## src/rtl/acs4.sv

```systemverilog
// acs4 - four-state add-compare-select unit for the K=3, rate-1/2 (7,5)
// Viterbi decoder, with hard-decision branch metrics computed inline.
// Each accepted symbol pair is one trellis step. The step produces one
// decision bit per state and four normalized, saturated 4-bit path metrics,
// all registered and handed straight to the survivor-path decoder.

module acs4 (
   input  logic       clk,
   input  logic       reset,
   input  logic       in_valid,
   input  logic       sof,
   input  logic       sym0,
   input  logic       sym1,
   output logic       d0,
   output logic       d1,
   output logic       d2,
   output logic       d3,
   output logic [3:0] pm0,
   output logic [3:0] pm1,
   output logic [3:0] pm2,
   output logic [3:0] pm3,
   output logic       out_valid
);

   // Registered path metrics and decisions
   logic [3:0] pmq [4];
   logic [3:0] dq;

   // Metric vector feeding the current step (registered, or the frame-start vector)
   logic [3:0] oldpm [4];

   // Selected (pre-normalization) survivor metrics and their decisions
   logic [4:0] selpm [4];
   logic [3:0] dnext;

   // Smallest selected metric, used to rebase all four
   logic [4:0] min01;
   logic [4:0] min23;
   logic [4:0] minpm;

   // Normalized, saturated metrics to be registered
   logic [3:0] pmnext [4];

   // Hamming distance between the received pair and the code bits that the
   // (7,5) encoder emits when input u is shifted in on top of register p.
   function automatic logic [1:0] branchmetric(input logic u,
                                               input logic [1:0] p,
                                               input logic r0,
                                               input logic r1);
      logic c0;
      logic c1;
      c0 = u ^ p[1] ^ p[0];
      c1 = u ^ p[0];
      return {1'b0, r0 ^ c0} + {1'b0, r1 ^ c1};
   endfunction

   // A frame start restarts the trellis from state 0, ignoring the registers
   always_comb begin
      if (sof) begin
         oldpm[0] = 4'd0;
         oldpm[1] = 4'd7;
         oldpm[2] = 4'd7;
         oldpm[3] = 4'd7;
      end else begin
         oldpm[0] = pmq[0];
         oldpm[1] = pmq[1];
         oldpm[2] = pmq[2];
         oldpm[3] = pmq[3];
      end
   end

   // One ACS butterfly half per new state {u,a}: predecessors are {a,0} and
   // {a,1}. Only a strictly smaller {a,1} candidate wins, so ties pick {a,0}.
   for (genvar n = 0; n < 4; n++) begin : g_acs
      localparam logic [1:0] NS = 2'(n);
      localparam logic [1:0] PA = {NS[0], 1'b0};
      localparam logic [1:0] PB = {NS[0], 1'b1};

      logic [4:0] canda;
      logic [4:0] candb;

      assign canda = {1'b0, oldpm[PA]} + {3'b000, branchmetric(NS[1], PA, sym0, sym1)};
      assign candb = {1'b0, oldpm[PB]} + {3'b000, branchmetric(NS[1], PB, sym0, sym1)};

      assign dnext[n] = (candb < canda);
      assign selpm[n] = (candb < canda) ? candb : canda;
   end

   // Minimum of the four survivors, as a two-level compare tree
   always_comb begin
      min01 = (selpm[1] < selpm[0]) ? selpm[1] : selpm[0];
      min23 = (selpm[3] < selpm[2]) ? selpm[3] : selpm[2];
      minpm = (min23 < min01) ? min23 : min01;
   end

   // Rebase every survivor on the minimum and clamp to the 4-bit range
   for (genvar n = 0; n < 4; n++) begin : g_norm
      logic [4:0] diff;
      assign diff      = selpm[n] - minpm;
      assign pmnext[n] = (diff > 5'd15) ? 4'd15 : diff[3:0];
   end

   // State update: reset wins, otherwise load a new step only when a symbol
   // is accepted so outputs hold across idle cycles
   always_ff @(posedge clk) begin
      if (!reset) begin
         pmq[0]    <= 4'd0;
         pmq[1]    <= 4'd7;
         pmq[2]    <= 4'd7;
         pmq[3]    <= 4'd7;
         dq        <= 4'b0000;
         out_valid <= 1'b0;
      end else begin
         out_valid <= in_valid;
         if (in_valid) begin
            pmq[0] <= pmnext[0];
            pmq[1] <= pmnext[1];
            pmq[2] <= pmnext[2];
            pmq[3] <= pmnext[3];
            dq     <= dnext;
         end
      end
   end

   assign pm0 = pmq[0];
   assign pm1 = pmq[1];
   assign pm2 = pmq[2];
   assign pm3 = pmq[3];
   assign d0  = dq[0];
   assign d1  = dq[1];
   assign d2  = dq[2];
   assign d3  = dq[3];

endmodule

```

## config.mk

```make
export PLATFORM = asap7
export DESIGN_NAME = acs4
export DESIGN_NICKNAME = d
export VERILOG_FILES = /design/src/rtl/acs4.sv
export SDC_FILE = /design/constraint.sdc
export NUM_CORES = 1
export LEC_CHECK = 0
export BUFFER_PORTS_ARGS = -buffer_cell BUFx4_ASAP7_75t_R
export CORE_MARGIN = 2
export CORE_UTILIZATION = 51
export CORNER = TC
export CTS_CLUSTER_SIZE = 16
export DETAILED_ROUTE_END_ITERATION = 10
export GPL_TIMING_DRIVEN = 0
export PLACE_DENSITY = 0.72
export SYNTH_ARGS = -nofsm -noshare
export SYNTH_HDL_FRONTEND = slang
export SYNTH_SLANG_ARGS = --single-unit
```

## constraint.sdc

```tcl
# times in ps, capacitances in fF
create_clock -name clk -period 1232 [get_ports clk]
set_clock_uncertainty 10 [all_clocks]
set_input_delay 123.2 -clock clk [delete_from_list [all_inputs] [get_ports clk]]
set_output_delay 123.2 -clock clk [all_outputs]
set_load 2 [all_outputs]
```

==> results.txt, run 1 <==
Vias/cell - 7.88
Post-synth ARST share - 0
minimum clock period - 995 ps
Reg2Reg Launch Point - pmq[1][0]
total gr overflow - 0
CTS tree - done
Netlist cell types - 50
Final nets - 516
number of max-cap violations - 0
DP Wirelength - 1070 um
Synth Instances - 471
most frequent CP cell - AND2x2
clk buf depth - 2
vias in the first global route - 4004
Top delay family on crit path - compound AO/OA/AOI/OAI gates
Row Count - 37
sequential fraction of the synthesis area - 0.115
critical path class - in2reg
drt pass-1 iters - 4
Clock Tree Root - BUFx2
slowest stage delay, CP - 49 ps
io pins - 27
Yosys warnings - 1
Final Wtd Congestion - 0.609
chip width - 14.2 um
initial core utilization - 0.526
Data required, critical path - 1256 ps
number of diodes - 0
endpoint arrival time on the critical path - 1019 ps
Hold/Removal Path Class - reg2reg
maximum net fanout on the critical path - 10
die footprint - 203 um^2
f_max - 1.01 GHz
mean post-synth cell area - 0.113 um^2
Worst Setup End Kind - flip-flop
clk slew on worst S/H paths - 35 ps
synthesized area - 53.4 um^2
final hold violations - 0
RSZ-0062 raised after global routing - false
# setup viols final - 0
CP max stage cell - AO222x2
IO Port Bufs - 25
hold_buf cts - 0
largest net degree at the start of global routing - 12
Worst setup startpoint - sof
status - completed
Post-CTS Setup Bufs - 0
Setup crit start kind - primary input
cts repair resizes - 0
P&R area growth vs syn - 9.37%
synthesis-stage register bit count - 21
M4 WL post-DR - 152 um
DR vias - 4522
worst path bufs/invs - 5
Mapped Nets - 486
Total GRT Usage - 0.0769
leading area contributor after synthesis - DFFHQNx1
clock sink count - 21
reg2reg setup slack - 302 ps
area of the core - 101 um^2
WL final - 1290 um
wire per inst - 2.25 um
DRT M2 WL - 498 um
Final ANT Viol Nets - 0
dominant synthesized flop cell - DFFHQNx1
relative slew slack - 0.593
worst skew pair latency - 50 ps
Residual DRC - 0
fin. max-slew vios - 0
Post-Route Setup TNS - 0 ps
htree depth - 1
first-pass GRT wire length - 2000 um
DRT iter0 DRCs - 100
largest cells by area after synthesis - DFFHQNx1, AO21x1, NAND2x1, XNOR2x2, OA211x2
final worst path period share - 0.808
hold_sp - dq[2]
top-area cell type share of the netlist area - 0.115
share of layout cells above drive strength 1 - 0.396
fill cell count - 577
cts bufs inserted - 3
routed wl M3 - 623 um
Worst-Margin Slew - 130 ps
DIE HEIGHT - 14.2 um
worst paths after layout:
path,cells after the start,to
setup / recovery,30,pmq[1][2]
hold / removal,1,dq[2]
setup reg to reg,27,pmq[1][2]
hold reg to reg,1,dq[2]
layout make-up:
cell class / instances / area, um^2 / share of cell area
sequential: 21 / 6.12 / 0.105
clock buffer: 4 / 0.292 / 0.00499
multi-input combinational: 376 / 43.0 / 0.736
tap: 74 / 2.16 / 0.0370
timing repair buffer: 25 / 2.55 / 0.0437
buffer: 23 / 2.03 / 0.0347
inverter: 51 / 2.29 / 0.0392
worst register-to-register path, stage delays in order, from the launching register on:
cell and delay, ps:
DFFHQNx1 84, NAND2x1 26, AND2x2 30, FAx1 22, BUFx2 39, NOR2x1 20, OR2x2 31, OA211x2 39
AOI211x1 32, OAI21x1 39, AO21x1 32, BUFx3 25, NOR2x1 13, OA211x2 40, NOR2x1 20, AND2x2 23
AO21x1 31, AO211x2 29, AO222x2 49, AND2x2 33, OA21x2 37, AND2x2 28, FAx1 38, OA21x2 31
AO221x1 34, NAND2x1 26, AND2x2 37, AOI22x1 17
metrics by stage:
stage / worst slack [ps] / utilization / hold slack (ps) / cells / area [um^2]
floorplan: 289 / - / 40.7 / 471 / 53.4
global placement: 199 / 0.573 / 42.6 / 570 / 58.1
detailed placement: 193 / 0.573 / 43.4 / 570 / 58.1
CTS: 247 / 0.576 / 42.8 / 574 / 58.4
global route: 213 / 0.576 / 44.4 / 574 / 58.4
finish: 237 / 0.576 / 42.7 / 574 / 58.4
cells in the mapped netlist, types with 7 or more instances:
| cell type | count |
|---|---|
| OA211x2 | 23 |
| OAI21x1 | 17 |
| MAJx2 | 7 |
| AOI21x1 | 17 |
| AO32x1 | 9 |
| XNOR2x2 | 20 |
| AOI22x1 | 9 |
| DFFHQNx1 | 21 |
| BUFx2 | 13 |
| OR3x1 | 13 |
| OA21x2 | 24 |
| FAx1 | 9 |
| AO21x1 | 42 |
| NOR2x1 | 25 |
| INVx1 | 48 |
| AO211x2 | 8 |
| NAND2x1 | 40 |
| OR4x1 | 7 |
| AO221x1 | 9 |
| AND3x1 | 11 |
| AND2x2 | 27 |
| OR2x2 | 19 |
placed cells by master (no fill, tap or decap), types with 5 or more instances in the layout:
cell	n
INVx1	48
AO21x1	42
NAND2x1	40
AND2x2	27
NOR2x1	25
BUFx4	25
OA21x2	24
OA211x2	23
DFFHQNx1	21
XNOR2x2	20
OR2x2	19
BUFx2	17
OAI21x1	17
AOI21x1	17
OR3x1	13
AND3x1	11
AO32x1	9
AOI22x1	9
AO221x1	9
FAx1	9
AO211x2	8
MAJx2	7
OR4x1	7
BUFx3	5
AO22x1	5
flip-flops by register name, indices dropped and copies added, names as in the netlist:
| signal | cells |
|---|---|
| pmq | 16 |
| dq | 4 |
| out_valid | 1 |
metal layers:
layer  share of wire  track usage  vias up
M7                 0            0        -
M6                 0            0        0
M5             0.015       0.0124        0
M4              0.12       0.0195       26
M3              0.48        0.156      286
M2              0.38        0.183     2478
M1                 -            -     1732
kinds of logic after synthesis:
group	Yosys count	share of synthesized area
and+or+nand+nor	158	0.276
DFF	21	0.115
AOI/OAI and AO/OA	179	0.408
buffers and inverters	74	0.0808
adders and majority gates	16	0.0516
xor gates and xnor gates	23	0.0694
Power of run 1 is left out: the tool's default activity adds up to more than one toggle a clock period on the data nets, which glitch-free logic cannot reach.
==> run 2: changes to the inputs <==
--- a/config.mk
+++ b/config.mk
@@ -5,6 +5,7 @@
 export SDC_FILE = /design/constraint.sdc
 export NUM_CORES = 1
 export LEC_CHECK = 0
+export ABC_AREA = 1
 export BUFFER_PORTS_ARGS = -buffer_cell BUFx4_ASAP7_75t_R
 export CORE_MARGIN = 2
 export CORE_UTILIZATION = 51
@@ -12,7 +13,7 @@
 export CTS_CLUSTER_SIZE = 16
 export DETAILED_ROUTE_END_ITERATION = 10
 export GPL_TIMING_DRIVEN = 0
-export PLACE_DENSITY = 0.72
+export PLACE_DENSITY = 0.74
 export SYNTH_ARGS = -nofsm -noshare
 export SYNTH_HDL_FRONTEND = slang
 export SYNTH_SLANG_ARGS = --single-unit
==> constraint.sdc (replaced) <==
# times in ps, capacitances in fF
create_clock -name clk -period 890 [get_ports clk]
set_clock_uncertainty 10 [all_clocks]
set_input_delay 89 -clock clk [delete_from_list [all_inputs] [get_ports clk]]
set_output_delay 89 -clock clk [all_outputs]
set_load 2 [all_outputs]
==> run 2 against run 1 <==
Sequential cell count unchanged. Non-clock buffer count is 6 higher. Critical path type unchanged. Largest cell class unchanged. Highest routed layer unchanged. Critical path depth up 4.
==> results.txt, run 2 <==
status - completed
wire per inst - 1.83 um
leading cell types in the layout, fill and taps excluded - INVx1, NAND2x1, OAI21x1
P&R area growth vs syn - 11.3%
global routing's busiest layer - M2
commonest non-fill, non-tap cell in the layout - INVx1
chip width - 15.2 um
Worst Setup End Kind - flip-flop
endpoint arrival time on the critical path - 890 ps
GR Layer Usage M3 - 0.147
Data required, critical path - 921 ps
final hold violations - 0
top-area cell type share of the netlist area - 0.154
Final ANT Viol Nets - 0
clk buf depth - 2
largest cells by area after synthesis - OAI21x1, NAND2x1, AOI21x1, DFFHQNx1, XOR2x2
synthesis-stage register bit count - 21
mean post-synth cell area - 0.109 um^2
number of max-cap violations - 0
CTS tree - done
placed cell count - 688
dominant synthesized flop cell - DFFHQNx1
clock sink count - 21
worst skew pair latency - 54 ps
io pins - 27
number of diodes - 0
DIE HEIGHT - 15.2 um
Synth Instances - 582
Place WS - -103 ps
Clock Tree Root - BUFx4
DRT iter0 DRCs - 79
Netlist cell types - 31
Yosys warnings - 1
count leader, synth - INVx1
initial core utilization - 0.531
largest net degree at the start of global routing - 13
Biggest register - pmq
final worst path period share - 0.966
cts bufs inserted - 3
DR vias - 4769
M2 usage - 0.161
synthesized area - 63.5 um^2
first-pass GRT wire length - 2100 um
Mapped Nets - 597
area of the core - 120 um^2
CP max stage cell - XNOR2x2
critical path class - in2reg
vias in the first global route - 4299
die footprint - 230 um^2
Setup WS post-layout - 30.5 ps
share of layout cells above drive strength 1 - 0.254
clk slew on worst S/H paths - 25 ps
maximum net fanout on the critical path - 8
Final Wtd Congestion - 0.644
drt pass-1 iters - 2
Hold/Removal Path Class - reg2reg
Commonest cells post-synth - INVx1, NAND2x1, OAI21x1
Setup crit start kind - primary input
sequential fraction of the synthesis area - 0.0964
Total GRT Usage - 0.0680
minimum clock period - 860 ps
registers with the most flip-flops - pmq: 16 flops, dq: 4 flops, out_valid: 1 flops
leading area contributor after synthesis - OAI21x1
WL final - 1300 um
# setup viols final - 0
final cell count without fillers - 710
f_max - 1.16 GHz
relative slew slack - 0.709
Vias/cell - 6.72
total gr overflow - 0
fill cell count - 671
most frequent CP cell - OAI21x1
Final nets - 646
slowest stage delay, CP - 42 ps
htree depth - 1
DP Wirelength - 1150 um
Worst-Margin Slew - 93.2 ps
IO Port Bufs - 26
max reg flops - 16
Post-synth ARST share - 0
Residual DRC - 0
M4 Track Usage GR - 0.0142
Row Count - 40
fin. max-slew vios - 0
-- run 2: cell count changes after synthesis, sizes merged, moves of 23 or more --
cell / delta
NAND2: +59
NAND3: +24
XOR2: +33
NOR2: +44
INV: +59
OA211: -23
OAI21: +67
AO21: -38
AOI21: +43
-- run 2: layer usage --
metal / share of wire / vias to the layer above / wire length (um)
M7: 0 / - / 0
M6: 0 / 0 / 0
M5: 0.0077 / 0 / 10
M4: 0.089 / 14 / 116
M3: 0.52 / 235 / 672
M2: 0.39 / 2604 / 501
M1: - / 1916 / -
-- run 2: worst max-delay path: cells and delay by family --
family	cells	cell delay [ps]
AO/OA/AOI/OAI	13	245
buffers and inverters	7	174
adder cells (fa/ha/maj)	2	73
AND/OR/NAND/NOR	9	180
XOR/XNOR	3	118
-- run 2: cell type report --
| class | count | area [um^2] | share of cell area |
|---|---|---|---|
| Multi-Input combinational cell | 441 | 51.1 | 0.722 |
| Buffer | 10 | 1.25 | 0.0177 |
| Sequential cell | 21 | 6.12 | 0.0866 |
| Clock buffer | 4 | 0.510 | 0.00722 |
| Timing Repair Buffer | 44 | 4.29 | 0.0606 |
| Tap cell | 80 | 2.33 | 0.0330 |
| Inverter | 110 | 5.15 | 0.0728 |
-- run 2: worst paths after layout --
path             start  slack [ps]        end  cells past startpoint
max reg2reg  pmq[3][0]          52  pmq[3][3]                     29
min reg2reg      dq[0]          57      dq[0]                      2
min              dq[0]          57      dq[0]                      2
max               sym0          30  pmq[3][3]                     34
-- run 2: stage by stage --
stage	instance area, um^2	hold WS, ps	setup TNS (ps)	utilization
finish	70.7	57.1	0	0.591
global route	70.7	58.5	-1.20	0.591
CTS	69.6	56.7	0	0.582
detailed placement	68.5	55.9	-1502	0.573
floorplan	63.5	61.0	0	-
global placement	68.5	56.4	-1397	0.573
-- run 2: kinds of logic (layout without fill, tap and decap cells) --
family | after synthesis | count (layout) | share of synthesized area
AND/OR/NAND/NOR | 232 | 232 | 0.382
AO/OA/AOI/OAI | 162 | 162 | 0.296
buffers and inverters | 120 | 168 | 0.101
XOR/XNOR | 38 | 38 | 0.0962
flip-flops | 21 | 21 | 0.0964
adder cells (fa/ha/maj) | 9 | 9 | 0.0289
-- run 2: repair_timing --
| action | CTS | global route |
|---|---|---|
| setup buffers | 7 | 11 |
| gates resized for setup | 0 | 2 |
| setup endpoints to repair | 16 | 15 |
| hold buffers | 0 | 0 |
| pin swaps | 4 | 8 |
Power of run 2 is left out for the same reason.
==> run 3: changes to the inputs <==
--- a/config.mk
+++ b/config.mk
@@ -8,12 +8,13 @@
 export ABC_AREA = 1
 export BUFFER_PORTS_ARGS = -buffer_cell BUFx4_ASAP7_75t_R
 export CORE_MARGIN = 2
-export CORE_UTILIZATION = 51
+export CORE_UTILIZATION = 45
 export CORNER = TC
 export CTS_CLUSTER_SIZE = 16
 export DETAILED_ROUTE_END_ITERATION = 10
 export GPL_TIMING_DRIVEN = 0
-export PLACE_DENSITY = 0.74
+export PLACE_DENSITY = 0.67
+export RECOVER_POWER = 100
 export SYNTH_ARGS = -nofsm -noshare
 export SYNTH_HDL_FRONTEND = slang
 export SYNTH_SLANG_ARGS = --single-unit
==> run 3 against run 2 <==
Register-to-register slack worse by 11 ps. Utilization decreased by 8.0 points. Setup slack improved by 1.2 ps. Final cell count increased by 0.28%. Final area shrank 0.72%. Count of clock-buffer cells in the layout did not move. Global-route usage decreased by 0.32 points. Routed wire length increased by 0.46%. Sequential cell count is the same. First-iteration DRC count fell by 6.3%. Fmax rose by 0.14%. Sequential share of layout area grew 0.063 points. Critical path type unchanged. Highest routed layer unchanged.
==> results.txt, run 3 (synthesis gave the netlist of run 2 again) <==
total gr overflow - 0
Worst-Margin Slew - 92.6 ps
Clock Tree Root - BUFx4
final worst path period share - 0.964
Residual DRC - 0
Data required, critical path - 921 ps
relative slew slack - 0.711
io pins - 27
CTS tree - done
htree depth - 1
area of the core - 137 um^2
worst path bufs/invs - 9
cts bufs inserted - 3
commonest non-fill, non-tap cell in the layout - INVx1
vias in the first global route - 4418
RSZ-0062 raised after global routing - false
minimum clock period - 858 ps
fill cell count - 737
number of max-cap violations - 0
largest net degree at the start of global routing - 12
P&R area growth vs syn - 10.5%
wire per inst - 1.83 um
die footprint - 252 um^2
hold_ws - 56.5 ps
clk slew on worst S/H paths - 23 ps
Hold/Removal Path Class - reg2reg
maximum net fanout on the critical path - 8
IO Port Bufs - 26
share of layout cells above drive strength 1 - 0.246
Vias/cell - 6.45
Top delay family on crit path - compound AO/OA/AOI/OAI gates
Worst Setup End Kind - flip-flop
DIE HEIGHT - 15.9 um
clk buf depth - 2
endpoint arrival time on the critical path - 890 ps
final hold violations - 0
Final Wtd Congestion - 0.622
footprint of the multi-input gates - 50.9 um^2
DR vias - 4591
chip width - 15.9 um
fin. max-slew vios - 0
CP max stage cell - FAx1
Final nets - 642
Final ANT Viol Nets - 0
# setup viols final - 0
WL final - 1310 um
DRT iter0 DRCs - 74
Total GRT Usage - 0.0649
status - completed
max reg flops - 16
Place WS - -125 ps
Seq. cell area - 6.12 um^2
Row Count - 43
hold_buf cts - 0
initial core utilization - 0.463
number of diodes - 0
Setup crit start kind - primary input
clock sink count - 21
most frequent CP cell - OAI21x1
drt pass-1 iters - 3
f_max - 1.17 GHz
worst skew pair latency - 53 ps
slowest stage delay, CP - 57 ps
DP Wirelength - 1150 um
Setup WS post-layout - 31.6 ps
Biggest register - pmq
leading cell types in the layout, fill and taps excluded - INVx1, NAND2x1, OAI21x1
registers with the most flip-flops - pmq: 16 flops, dq: 4 flops, out_valid: 1 flops
Final Core Density - 0.511
first-pass GRT wire length - 2160 um
critical path class - in2reg
## run 3: path summary, 6_finish.rpt
path,from,endpoint,slack (ps),cells past startpoint
worst min register to register,dq[2],dq[2],57,2
worst min-delay path,dq[2],dq[2],57,2
worst max-delay path,sof,pmq[3][3],32,33
worst max register to register,pmq[2][0],pmq[3][3],41,32
## run 3: final cells by class
type | instances | share of cell area
buffer | 10 | 0.0168
multi-input combinational | 441 | 0.726
sequential | 21 | 0.0872
clock buffer | 4 | 0.00540
tap | 86 | 0.0357
timing repair buffer | 40 | 0.0559
inverter | 110 | 0.0733
## run 3: metrics by stage
| stage | area, um^2 | std cells | TNS [ps] |
|---|---|---|---|
| finish | 70.2 | 712 | 0 |
| detailed placement | 68.7 | 694 | -1812 |
| global route | 70.2 | 712 | 0 |
| floorplan | 63.5 | 582 | 0 |
| global placement | 68.7 | 694 | -1701 |
| CTS | 69.7 | 705 | 0 |
## run 3: worst register-to-register path: cells and delay by family, from the launching register on
family | cells | stage delay, ps
flops | 1 | 66
buf+inv | 8 | 180
compound gates | 11 | 239
simple gates | 10 | 218
fa+ha+maj | 2 | 98
xor+xnor | 1 | 27
## run 3: repair_timing
item / 4_1_cts / 5_1_grt
setup buffers: 7 / 7
gates resized for setup: 0 / 2
pin swaps: 5 / 7
endpoints found under the setup margin: 16 / 16
## run 3: layer usage
| layer | track usage | wire (um) | up-vias |
|---|---|---|---|
| M3 | 0.141 | 679 | 152 |
| M5 | 0.00637 | 24 | 0 |
| M2 | 0.150 | 512 | 2513 |
| M6 | 0 | 0 | 0 |
| M4 | 0.0122 | 89 | 18 |
| M1 | - | - | 1908 |
| M7 | 0 | 0 | - |
Power of run 3 is left out for the same reason.
